File: config.mk
export PLATFORM = ihp-sg13g2
export DESIGN_NAME = one_hot_encoder_stream
export DESIGN_NICKNAME = d
export VERILOG_FILES = /design/src/rtl/one_hot_encoder_stream.sv
export SDC_FILE = /design/constraint.sdc
export NUM_CORES = 1
export LEC_CHECK = 0
export ABC_CLOCK_PERIOD_IN_PS = 1500
export CORE_MARGIN = 20
export CORE_UTILIZATION = 40
export CTS_CLUSTER_DIAMETER = 120
export DETAILED_ROUTE_END_ITERATION = 10
export DONT_BUFFER_PORTS = 1
export GPL_TIMING_DRIVEN = 0
export PLACE_DENSITY = 0.64
export SETUP_SLACK_MARGIN = 0.3
export SKIP_CTS_REPAIR_TIMING = 1
export SLEW_MARGIN = 20
export SYNTH_ARGS = -nofsm -noshare
export SYNTH_HDL_FRONTEND = slang
export SYNTH_SLANG_ARGS = --single-unit
File: constraint.sdc
create_clock -name clk -period 1.5 [get_ports clk]
set_input_delay 0.15 -clock clk [delete_from_list [all_inputs] [get_ports clk]]
set_output_delay 0.15 -clock clk [all_outputs]
set_load 0.02 [all_outputs]
File: src/rtl/one_hot_encoder_stream.sv
// Streaming binary-to-one-hot encoder with a 2-entry output/skid buffer,
// registered in_ready and a saturating count of out-of-range beats.
module one_hot_encoder_stream #(
  parameter int VALUES = 8,
  parameter int BIN_W  = (VALUES > 1) ? $clog2(VALUES) : 1
) (
  input  logic              clk,
  input  logic              reset_n,
  input  logic              in_valid,
  output logic              in_ready,
  input  logic [BIN_W-1:0]  in_binary,
  output logic              out_valid,
  input  logic              out_ready,
  output logic [VALUES-1:0] out_oneHot,
  output logic              out_error,
  input  logic              clear_errors,
  output logic [7:0]        error_count
);

  typedef enum logic [1:0] {
    EMPTY = 2'd0,
    ONE   = 2'd1,
    FULL  = 2'd2
  } state_t;

  state_t            state_reg, state_next;
  logic [VALUES-1:0] enc_hot;
  logic              enc_err;
  logic [VALUES-1:0] out_hot_reg, out_hot_next;
  logic [VALUES-1:0] skid_hot_reg, skid_hot_next;
  logic              out_err_reg, out_err_next;
  logic              skid_err_reg, skid_err_next;
  logic              in_ready_reg, in_ready_next;
  logic [7:0]        err_cnt_reg, err_cnt_next;
  logic              accept;
  logic              transfer;

  genvar gi;
  generate
    for (gi = 0; gi < VALUES; gi++) begin : g_dec
      assign enc_hot[gi] = (in_binary == BIN_W'(gi));
    end
  endgenerate

  // Out-of-range indices match no decoder bit, so the vector is already zero.
  assign enc_err  = (32'(in_binary) >= 32'(VALUES));

  assign out_valid   = (state_reg != EMPTY);
  assign accept      = in_valid & in_ready_reg;
  assign transfer    = out_valid & out_ready;
  assign in_ready    = in_ready_reg;
  assign out_oneHot  = out_hot_reg;
  assign out_error   = out_err_reg;
  assign error_count = err_cnt_reg;

  always_comb begin
    state_next    = state_reg;
    out_hot_next  = out_hot_reg;
    out_err_next  = out_err_reg;
    skid_hot_next = skid_hot_reg;
    skid_err_next = skid_err_reg;
    err_cnt_next  = err_cnt_reg;

    case (state_reg)
      EMPTY: begin
        if (accept) begin
          out_hot_next = enc_hot;
          out_err_next = enc_err;
          state_next   = ONE;
        end
      end
      ONE: begin
        if (accept && transfer) begin
          out_hot_next = enc_hot;
          out_err_next = enc_err;
        end else if (accept) begin
          skid_hot_next = enc_hot;
          skid_err_next = enc_err;
          state_next    = FULL;
        end else if (transfer) begin
          // Clear the head so outputs read zero while nothing is valid.
          out_hot_next = '0;
          out_err_next = 1'b0;
          state_next   = EMPTY;
        end
      end
      FULL: begin
        if (transfer) begin
          out_hot_next = skid_hot_reg;
          out_err_next = skid_err_reg;
          state_next   = ONE;
        end
      end
      default: begin
        out_hot_next = '0;
        out_err_next = 1'b0;
        state_next   = EMPTY;
      end
    endcase

    if (clear_errors) begin
      err_cnt_next = 8'd0;
    end else if (accept && enc_err && (err_cnt_reg != 8'hFF)) begin
      err_cnt_next = err_cnt_reg + 8'd1;
    end

    in_ready_next = (state_next != FULL);
  end

  always_ff @(posedge clk or negedge reset_n) begin
    if (!reset_n) begin
      state_reg    <= EMPTY;
      out_hot_reg  <= '0;
      out_err_reg  <= 1'b0;
      skid_hot_reg <= '0;
      skid_err_reg <= 1'b0;
      in_ready_reg <= 1'b0;
      err_cnt_reg  <= 8'd0;
    end else begin
      state_reg    <= state_next;
      out_hot_reg  <= out_hot_next;
      out_err_reg  <= out_err_next;
      skid_hot_reg <= skid_hot_next;
      skid_err_reg <= skid_err_next;
      in_ready_reg <= in_ready_next;
      err_cnt_reg  <= err_cnt_next;
    end
  end

endmodule
==> results of run 1 <==
## cells in the final DEF, fill, tap and decap left out, drive strengths merged, types with 2 or more instances in the layout
cell type   n
nor2b       5
nand2       3
tielo       9
nor2        8
dfrbpq     19
a22oi       9
buf        26
o21ai       2
and2        2
a21oi      11
nand3       2
mux2        7
nor3        3
inv         7
## metal layers
metal   GRT usage (%)  vias to the layer above
Metal1              -                      381
Metal2           8.71                      328
Metal3           7.90                        7
Metal4              0                        0
Metal5              0                        -
## final cells by class
class | count | area share [%]
inverters | 6 | 1.64
clock buffers | 5 | 2.28
flip-flops and latches | 19 | 47.1
clock inverters | 1 | 0.274
tie cells | 9 | 3.28
repair buffers | 8 | 4.29
plain buffers | 13 | 8.21
multi-input cells | 59 | 32.9
## per-stage QoR
stage / instances / hold WS [ps] / worst slack (ps) / area [µm²] / util, %
5_1_grt: 120 / 40.7 / 317 / 1990 / 49.6
2_1_floorplan: 106 / 247 / 587 / 1850 / -
4_1_cts: 115 / 54.2 / 65.4 / 1920 / 47.9
3_3_place_gp: 106 / 258 / 507 / 1850 / 46.1
3_5_place_dp: 109 / 259 / 109 / 1870 / 46.6
6_report: 120 / 59.9 / 421 / 1990 / 49.6
## power groups by stage
stage,clock network (W),logic [W],registers [W]
floorplan,0,0.000366,0.00113
global placement,0,0.000410,0.00116
detailed placement,0,0.000432,0.00117
CTS,0.000179,0.000436,0.00116
global route,0.000195,0.000547,0.00117
finish,0.000170,0.000490,0.00115
## worst max-delay path by stage
stage	slack (ps)	from	endpoint
after global routing	320	state_reg[1]	out_oneHot[3]
after detailed placement	110	state_reg[1]	out_oneHot[3]
after floorplan	590	state_reg[1]	out_oneHot[2]
after global placement	510	state_reg[1]	out_oneHot[2]
after CTS	70	state_reg[1]	out_oneHot[3]
final	420	state_reg[1]	out_oneHot[3]
## cell families after synthesis
kind of cell           after synthesis  share of synthesized area [%]
buffers and inverters               19                           11.0
AOI/OAI and AO/OA                   23                           14.0
DFF                                 19                           52.0
muxes                                7                           7.10
and+or+nand+nor                     29                           15.5
other                                1                          0.406
==> summary.md, run 1 <==
| Metric | Value |
|---|---|
| # DRC | 0 |
| Top Metal Used | Metal4 |
| Pwr Total | 0.00181 W |
| Slew margin rel. | 92.5% |
| Post-synthesis sequential area ratio | 52.0% |
| Commonest cells post-synth | dfrbpq_1 (19), a22oi_1 (9), buf_1 (9) |
| Die H | 107 µm |
| Clk_skew | 10.5 ps |
| GRT overflow | 0 |
| Final Hold Vio Count | 0 |
| CP peak stage delay | 220 ps |
| ANT cells | 0 |
| Initial antenna violation count | 0 |
| Global-route wire length before repair | 4810 µm |
| Post-Synthesis Cells | 98 |
| Core Region | 4010 µm² |
| Max-cap violations | 0 |
| Net switching fraction of the power | 26.5% |
| Top Family by Delay on Critical Path | buffers and inverters |
| CTS sink cnt | 19 |
| Clock tree buffer depth | 2 |
| TAP cells | 0 |
| Layout cell share with drive strength beyond 1 | 20.8% |
| Max Freq | 926 MHz |
| Area added between synthesis and finish | 11.2% |
| CTS Buf Count | 5 |
| Pwr per Cell Area | 910 nW/µm² |
| Port Buffers | 0 |
| Required @ worst endpoint | 1560 ps |
| Seq. cell area | 936 µm² |
| CTS tree | built |
| Sum of negative setup slack | 0 ps |
| Largest net degree at the start of global routing | 20 |
| DRT iter0 DRCs | 20 |
| Part of the power in registers | 63.5% |
| Post-Syn Area | 1790 µm² |
| Clock power frac | 9.4% |
| Initial core utilization | 44.7% |
| Clk Latency, worst-skew pair | 180 ps |
| Top-count cell post-synth | dfrbpq_1 |
| Row cnt | 16 |
| DP HPWL | 2330 µm |
| Levels on crit path | 9 |
| Placer Congestion | 0.514 |
| Net switching power | 0.000480 W |
| Status | finished, final reports clean |
| Wirelength, routed | 3140 µm |
| Routed wire per std cell | 26.1 µm |
| Crit-path slowest cell | dfrbpq_2 |
| Synth cell types | 27 |
| Avg Cell Area, Syn | 18.3 µm² |
| DRT Metal2 WL | 1500 µm |
| Detail Route Antenna Nets | 0 |
| Min-delay worst type | input port to async pin |
| CP Buf/Inv Count | 5 |
| 1st-pass router iterations | 4 |
| Logic pwr share | 27.1% |
| Vias in the first global route | 774 |
| Reg-to-reg startpoint | state_reg[1] |
| R2r setup slk | 420 ps |
| Tot GR Track Use | 4.14% |
| Via density | 5.97 |
| Yosys top cell by area | dfrbpq_1 |
| Metal4 Wirelength | 27 µm |
| Startpoint type of the worst setup path | flop |
| Cell Chain, Critical Path | nor2b_2, buf_8, buf_4, a22oi_1, buf_4, buf_16, buf_8, nor2_2, a21oi_2 |
| Kind of critical path | flop to flop |
| Nature of the critical path endpoint | flop |
| Yosys warnings | 1 |
| Fin. max-slew vios | 0 |
| Filler Cells Inserted | 233 |
| Vias | 716 |
| Largest cells by area after synthesis | dfrbpq_1 (52%), mux2_1 (7.1%), a22oi_1 (5.5%) |
| RSZ-0062 raised after global routing | false |
| Yosys top cell area share | 52.0% |
| Wire length on Metal3 | 1600 µm |
| Final #Nets | 129 |
| Synth Flop Type | dfrbpq_1 |
| Crit path max fanout | 8 |
| I/O pin total | 27 |
| Max-fanout violation count | 0 |
| Die Area | 11400 µm² |
| Worst endpoint data arrival time | 1140 ps |
| Int Power | 0.00133 W |
| VDD IR max | 2390 µV |
| Root Driver | buf_2 |
| Tcrit/Tclk final | 72.0% |
| Die X | 107 µm |
| Final setup viols | 0 |
| Min Tclk post-route | 1080 ps |
| Reg2Reg Depth | 9 |
| R2R Path End | out_oneHot[3] |
| FF+latch count, synth | 19 |
| H-tree levels | 2 |
| Worst Max-Slew Pin Slew | 188 ps |
| Lkg Pwr | 136 nW |
| Worst-path clk slew | 60 ps |
| Multi-input gate area | 655 µm² |
Power figures use the tool's default switching activity.
==> run 2, diff against run 1 <==
--- a/config.mk
+++ b/config.mk
@@ -5,14 +5,14 @@
 export SDC_FILE = /design/constraint.sdc
 export NUM_CORES = 1
 export LEC_CHECK = 0
-export ABC_CLOCK_PERIOD_IN_PS = 1500
+export ABC_CLOCK_PERIOD_IN_PS = 900
 export CORE_MARGIN = 20
 export CORE_UTILIZATION = 40
 export CTS_CLUSTER_DIAMETER = 120
 export DETAILED_ROUTE_END_ITERATION = 10
 export DONT_BUFFER_PORTS = 1
 export GPL_TIMING_DRIVEN = 0
-export PLACE_DENSITY = 0.64
+export PLACE_DENSITY = 0.66
 export SETUP_SLACK_MARGIN = 0.3
 export SKIP_CTS_REPAIR_TIMING = 1
 export SLEW_MARGIN = 20
==> constraint.sdc (replaced) <==
create_clock -name clk -period 0.9 [get_ports clk]
set_input_delay 0.09 -clock clk [delete_from_list [all_inputs] [get_ports clk]]
set_output_delay 0.09 -clock clk [all_outputs]
set_load 0.02 [all_outputs]
==> summary.md, run 2 (synthesis gave the netlist of run 1 again) <==
| Metric | Value |
|---|---|
| Lkg Pwr | 127 nW (-6.5%) |
| I/O pin total | 27 (unchanged) |
| Placer Congestion | 0.497 (-3.3%) |
| Worst-path clk slew | 60 ps (about the same) |
| Row cnt | 16 (unchanged) |
| Initial antenna violation count | 0 (unchanged) |
| Startpoint type of the worst setup path | flop |
| Max-cap violations | 0 (unchanged) |
| Final worst setup slack | -166 ps (-587 ps) |
| Design area | 2200 µm² (+11%) |
| Tot GR Track Use | 3.98% (-0.16 points) |
| Final #Nets | 139 (+7.8%) |
| Post-layout util | 54.9% (+5.3 points) |
| Crit-path slowest cell | dfrbpq_2 |
| Nature of the critical path endpoint | flop |
| Worst Max-Slew Pin Slew | 176 ps (-11.8 ps) |
| Die H | 107 µm (unchanged) |
| Root Driver | buf_2 |
| Routed wire per std cell | 24.3 µm (-6.8%) |
| Fin Hold WS | -7.10 ps (-67.0 ps) |
| Tcrit/Tclk final | 118% (+46 points) |
| Slew margin rel. | 93.0% (+0.47 points) |
| Wirelength, routed | 3210 µm (+2.5%) |
| Clock tree buffer depth | 2 (unchanged) |
| Crit path max fanout | 8 (unchanged) |
| Min Tclk post-route | 1070 ps (-13.3 ps) |
| CP peak stage delay | 210 ps (about the same) |
| Max-fanout violation count | 0 (unchanged) |
| Detail Route Antenna Nets | 0 (unchanged) |
| Port Buffers | 0 (unchanged) |
| Placed cell area | 1880 µm² (+0.49%) |
| Vias in the first global route | 783 (+1.2%) |
| TAP cells | 0 (unchanged) |
| Cell Chain, Critical Path | nor2b_2, buf_8, buf_16, a22oi_1, buf_4, buf_1, buf_1, nor2_2, a21oi_2 |
| Most used cell, CP | buf_1 |
| Commonest cells after routing, fill and taps aside | buf_1 (21), dfrbpq_1 (16), a22oi_1 (9), tielo (9) |
| CTS tree | built |
| CTS sink cnt | 19 (unchanged) |
| RSZ-0062 raised after global routing | true |
| Min-delay worst type | input port to async pin |
| Fin. max-slew vios | 0 (unchanged) |
| 1st-pass router iterations | 4 (unchanged) |
| Reg2Reg Depth | 9 (unchanged) |
| Sum of negative setup slack | -1130 ps (-1130 ps) |
| Final setup viols | 16 (+16) |
| Vias | 749 (+4.6%) |
| Status | finished with violations |
| # DRC | 0 (unchanged) |
| Post-place setup slack | -425 ps (-533 ps) |
| Pwr Total | 0.00328 W (+81%) |
| GRT overflow | 0 (unchanged) |
| H-tree levels | 2 (unchanged) |
| Initial core utilization | 44.7% (unchanged) |
| Clk Latency, worst-skew pair | 190 ps (about the same) |
| Failing checks | negative hold slack, negative setup slack |
| Final Hold Vio Count | 10 (+10) |
| VDD IR max | 4090 µV (+71%) |
| Layout cell share with drive strength beyond 1 | 24.2% (+3.4 points) |
| ANT cells | 0 (unchanged) |
| Required @ worst endpoint | 960 ps (-600 ps) |
| Clk_skew | 13.3 ps (+2.75 ps) |
| Max Freq | 938 MHz (+1.3%) |
| CTS Buf Count | 5 (unchanged) |
| Area added between synthesis and finish | 22.9% |
| Core Region | 4010 µm² (unchanged) |
| Kind of critical path | flop to flop |
| Die X | 107 µm (unchanged) |
| Largest net degree at the start of global routing | 20 (unchanged) |
| Via density | 5.67 (-4.9%) |
| Worst endpoint data arrival time | 1130 ps (about the same) |
| Die Area | 11400 µm² (unchanged) |
| Pwr per Cell Area | 1490 nW/µm² (+64%) |
| DP HPWL | 2280 µm (-2.1%) |
| Commonest non-fill, non-tap cell in the layout | buf_1 |
| DRT iter0 DRCs | 32 (+60%) |
| Global-route wire length before repair | 4850 µm (+0.89%) |
run 2: per-layer routing:
layer | vias to the layer above | wire (µm) | track usage [%]
Metal4 | 2 | 41 | 0
Metal3 | 13 | 1520 | 6.95
Metal1 | 401 | - | -
Metal5 | - | 12 | 0
Metal2 | 333 | 1640 | 9.23
run 2: power breakdown:
group,switching (W),total (W),internal [W]
clock network,0.000184,0.000323,0.000139
registers,0.000265,0.00191,0.00165
logic,0.000434,0.00104,0.000604
total,0.000883,0.00328,0.00239
run 2: cell type report:
type | instances | area (µm²)
fill | 225 | 1810
timing repair buffer | 18 | 254
buffer | 13 | 163
tie | 9 | 65.3
sequential | 19 | 936
clock buffer | 7 | 59.9
multi-input combinational | 59 | 682
inverter | 6 | 32.7
clock inverter | 1 | 5.44
run 2: path summary, 6_finish.rpt:
check / startpoint / endpoint / slack, ps
min reg2reg: skid_hot_reg[7] / skid_hot_reg[7] / 320
max: state_reg[1] / out_oneHot[6] / -170
max reg2reg: state_reg[1] / out_oneHot[6] / -170
min: reset_n / skid_hot_reg[3] / -7
min in group clk: in_binary[2] / skid_hot_reg[3] / 70
max in group asynchronous: reset_n / out_oneHot[7] / 870
run 2: critical path, delay by kind of cell (launching register included):
kind / cells / cell delay [ps]
buffers and inverters: 5 / 460
DFF: 1 / 210
and+or+nand+nor: 2 / 130
AOI/OAI and AO/OA: 2 / 150
run 2: stage by stage:
stage               instances  hold WS [ps]
finish                    132         -7.10
global route              132         -29.3
CTS                       117         -3.29
detailed placement        109           199
global placement          106           198
floorplan                 106           187
==> run 3, diff against run 2 <==
--- a/config.mk
+++ b/config.mk
@@ -12,6 +12,7 @@
 export DETAILED_ROUTE_END_ITERATION = 10
 export DONT_BUFFER_PORTS = 1
 export GPL_TIMING_DRIVEN = 0
+export HOLD_SLACK_MARGIN = 0.08
 export PLACE_DENSITY = 0.66
 export SETUP_SLACK_MARGIN = 0.3
 export SKIP_CTS_REPAIR_TIMING = 1
==> summary.md, run 3 (synthesis gave the netlist of run 1 again) <==
| Metric | Value |
|---|---|
| Status | finished with violations |
| Failing checks | negative hold slack, negative setup slack |
| Pwr per Cell Area | 1490 nW/µm² (+0.13%) |
| Layout cell share with drive strength beyond 1 | 24.2% (unchanged) |
| 1st-pass router iterations | 4 (unchanged) |
| Worst-path clk slew | 60 ps (about the same) |
| Row cnt | 16 (unchanged) |
| Slew margin rel. | 92.8% (-0.15 points) |
| Placer Congestion | 0.497 (unchanged) |
| Int Power | 0.00239 W (about the same) |
| Commonest cells after routing, fill and taps aside | buf_1 (21), dfrbpq_1 (16), a22oi_1 (9), tielo (9) |
| Filler Cells Inserted | 226 (+0.44%) |
| Vias in the first global route | 783 (unchanged) |
| Fin Hold WS | -8.02 ps (-0.926 ps) |
| H-tree levels | 2 (unchanged) |
| Wire length on Metal3 | 1560 µm (+2.1%) |
| GRT overflow | 0 (unchanged) |
| Kind of critical path | flop to flop |
| TAP cells | 0 (unchanged) |
| Final worst setup slack | -165 ps (+0.627 ps) |
| Nature of the critical path endpoint | flop |
| Net switching power | 0.000887 W (+0.48%) |
| Die Area | 11400 µm² (unchanged) |
| Clk Latency, worst-skew pair | 190 ps (about the same) |
| Post-layout util | 54.9% (unchanged) |
| Min-delay worst type | input port to async pin |
| Clock power frac | 9.8% (about the same) |
| Metal4 Wirelength | 47 µm (+15%) |
| Max-cap violations | 0 (unchanged) |
| CTS Buf Count | 5 (unchanged) |
| Min Tclk post-route | 1070 ps (-0.627 ps) |
| Final Hold Vio Count | 13 (+3) |
| Worst endpoint data arrival time | 1130 ps (about the same) |
| Wirelength, routed | 3270 µm (+1.6%) |
| Placed cell count | 109 (unchanged) |
| Die H | 107 µm (unchanged) |
| I/O pin total | 27 (unchanged) |
| Crit path max fanout | 8 (unchanged) |
| Root Driver | buf_2 |
| RSZ-0062 raised after global routing | true |
| Sum of negative setup slack | -1130 ps (+2.15 ps) |
| Clock tree buffer depth | 2 (unchanged) |
| Required @ worst endpoint | 960 ps (about the same) |
| Multi-input gate area | 682 µm² (unchanged) |
| Cell Count, Final, Fillers Out | 132 (unchanged) |
| CTS tree | built |
| Clk_skew | 13.2 ps (-0.0377 ps) |
| Max Freq | 939 MHz (about the same) |
| Initial antenna violation count | 0 (unchanged) |
| Max-fanout violation count | 0 (unchanged) |
| Part of the power in registers | 58.4% (about the same) |
| Final #Nets | 139 (unchanged) |
| Largest net degree at the start of global routing | 20 (unchanged) |
| DRT iter0 DRCs | 33 (+3.1%) |
| DRT Metal2 WL | 1660 µm (+1.6%) |
| Initial core utilization | 44.7% (unchanged) |
| VDD IR max | 4090 µV (about the same) |
| Port Buffers | 0 (unchanged) |
| CTS sink cnt | 19 (unchanged) |
| Placed cell area | 1880 µm² (unchanged) |
| Final setup viols | 16 (unchanged) |
| Worst Max-Slew Pin Slew | 180 ps (+3.72 ps) |
| Lkg Pwr | 127 nW (about the same) |
| Fin. max-slew vios | 0 (unchanged) |
| Tot GR Track Use | 3.98% (unchanged) |
| Die X | 107 µm (unchanged) |
| DP HPWL | 2280 µm (unchanged) |
| Vias | 751 (+0.27%) |
| Core Region | 4010 µm² (unchanged) |
| Design area | 2200 µm² (unchanged) |
| Logic pwr share | 31.8% (about the same) |
| Area added between synthesis and finish | 22.9% (unchanged) |
| ANT cells | 0 (unchanged) |
| Detail Route Antenna Nets | 0 (unchanged) |
| Net switching fraction of the power | 27.1% (+0.093 points) |
| Global-route wire length before repair | 4850 µm (unchanged) |
| Startpoint type of the worst setup path | flop |
| Commonest non-fill, non-tap cell in the layout | buf_1 |
| Via density | 5.69 (+0.27%) |
| Tcrit/Tclk final | 118% (about the same) |
| # DRC | 0 (unchanged) |
| Seq. cell area | 936 µm² (unchanged) |
| Routed wire per std cell | 24.7 µm (+1.6%) |
[run 3: cell counts in the layout (fill, tap and decap cells not counted)]
Identical to the previous run, type by type.
[run 3: power groups by stage]
stage / registers [W] / clock network, W / logic, W
after global routing: 0.00195 / 0.000369 / 0.00113
after floorplan: 0.00189 / 0 / 0.000612
after detailed placement: 0.00195 / 0 / 0.000717
after CTS: 0.00193 / 0.000333 / 0.000726
after global placement: 0.00194 / 0 / 0.000685
final: 0.00191 / 0.000323 / 0.00104
[run 3: path summary, 6_finish.rpt]
path	from	endpoint	slack, ps	cells after the start
setup / recovery	state_reg[1]	out_oneHot[6]	-170	9
hold / removal	reset_n	skid_hot_reg[3]	-8	0
setup reg to reg	state_reg[1]	out_oneHot[6]	-170	9
hold reg to reg	skid_hot_reg[0]	skid_hot_reg[0]	330	1
max in group asynchronous	reset_n	out_oneHot[7]	870	0
min in group clk	out_ready	state_reg[1]	80	3
[run 3: metal layers]
layer	track usage [%]	up-vias	part of all wire, %
Metal5	0	-	0
Metal4	0	0	1.4
Metal3	6.95	14	48
Metal2	9.23	336	51
Metal1	-	401	-
[run 3: area by class of cell]
cell class / count / area share, %
Clock buffer: 7 / 2.72
Tie cell: 9 / 2.97
Multi-Input combinational cell: 59 / 31.0
Clock inverter: 1 / 0.248
Timing Repair Buffer: 18 / 11.6
Buffer: 13 / 7.43
Inverter: 6 / 1.49
Sequential cell: 19 / 42.6
[run 3: critical path, stage by stage, from the launching register on]
cell and delay, ps:
dfrbpq_2 210, nor2b_2 90, buf_8 80, buf_16 70, a22oi_1 100, buf_4 140, buf_1 90, buf_1 80
nor2_2 40, a21oi_2 50
[run 3: stage by stage]
step                total power (W)  setup slack [ps]
CTS                         0.00299              -450
global route                0.00345              -235
global placement            0.00263             -37.2
detailed placement          0.00267              -425
finish                      0.00328              -165
floorplan                   0.00250              41.1
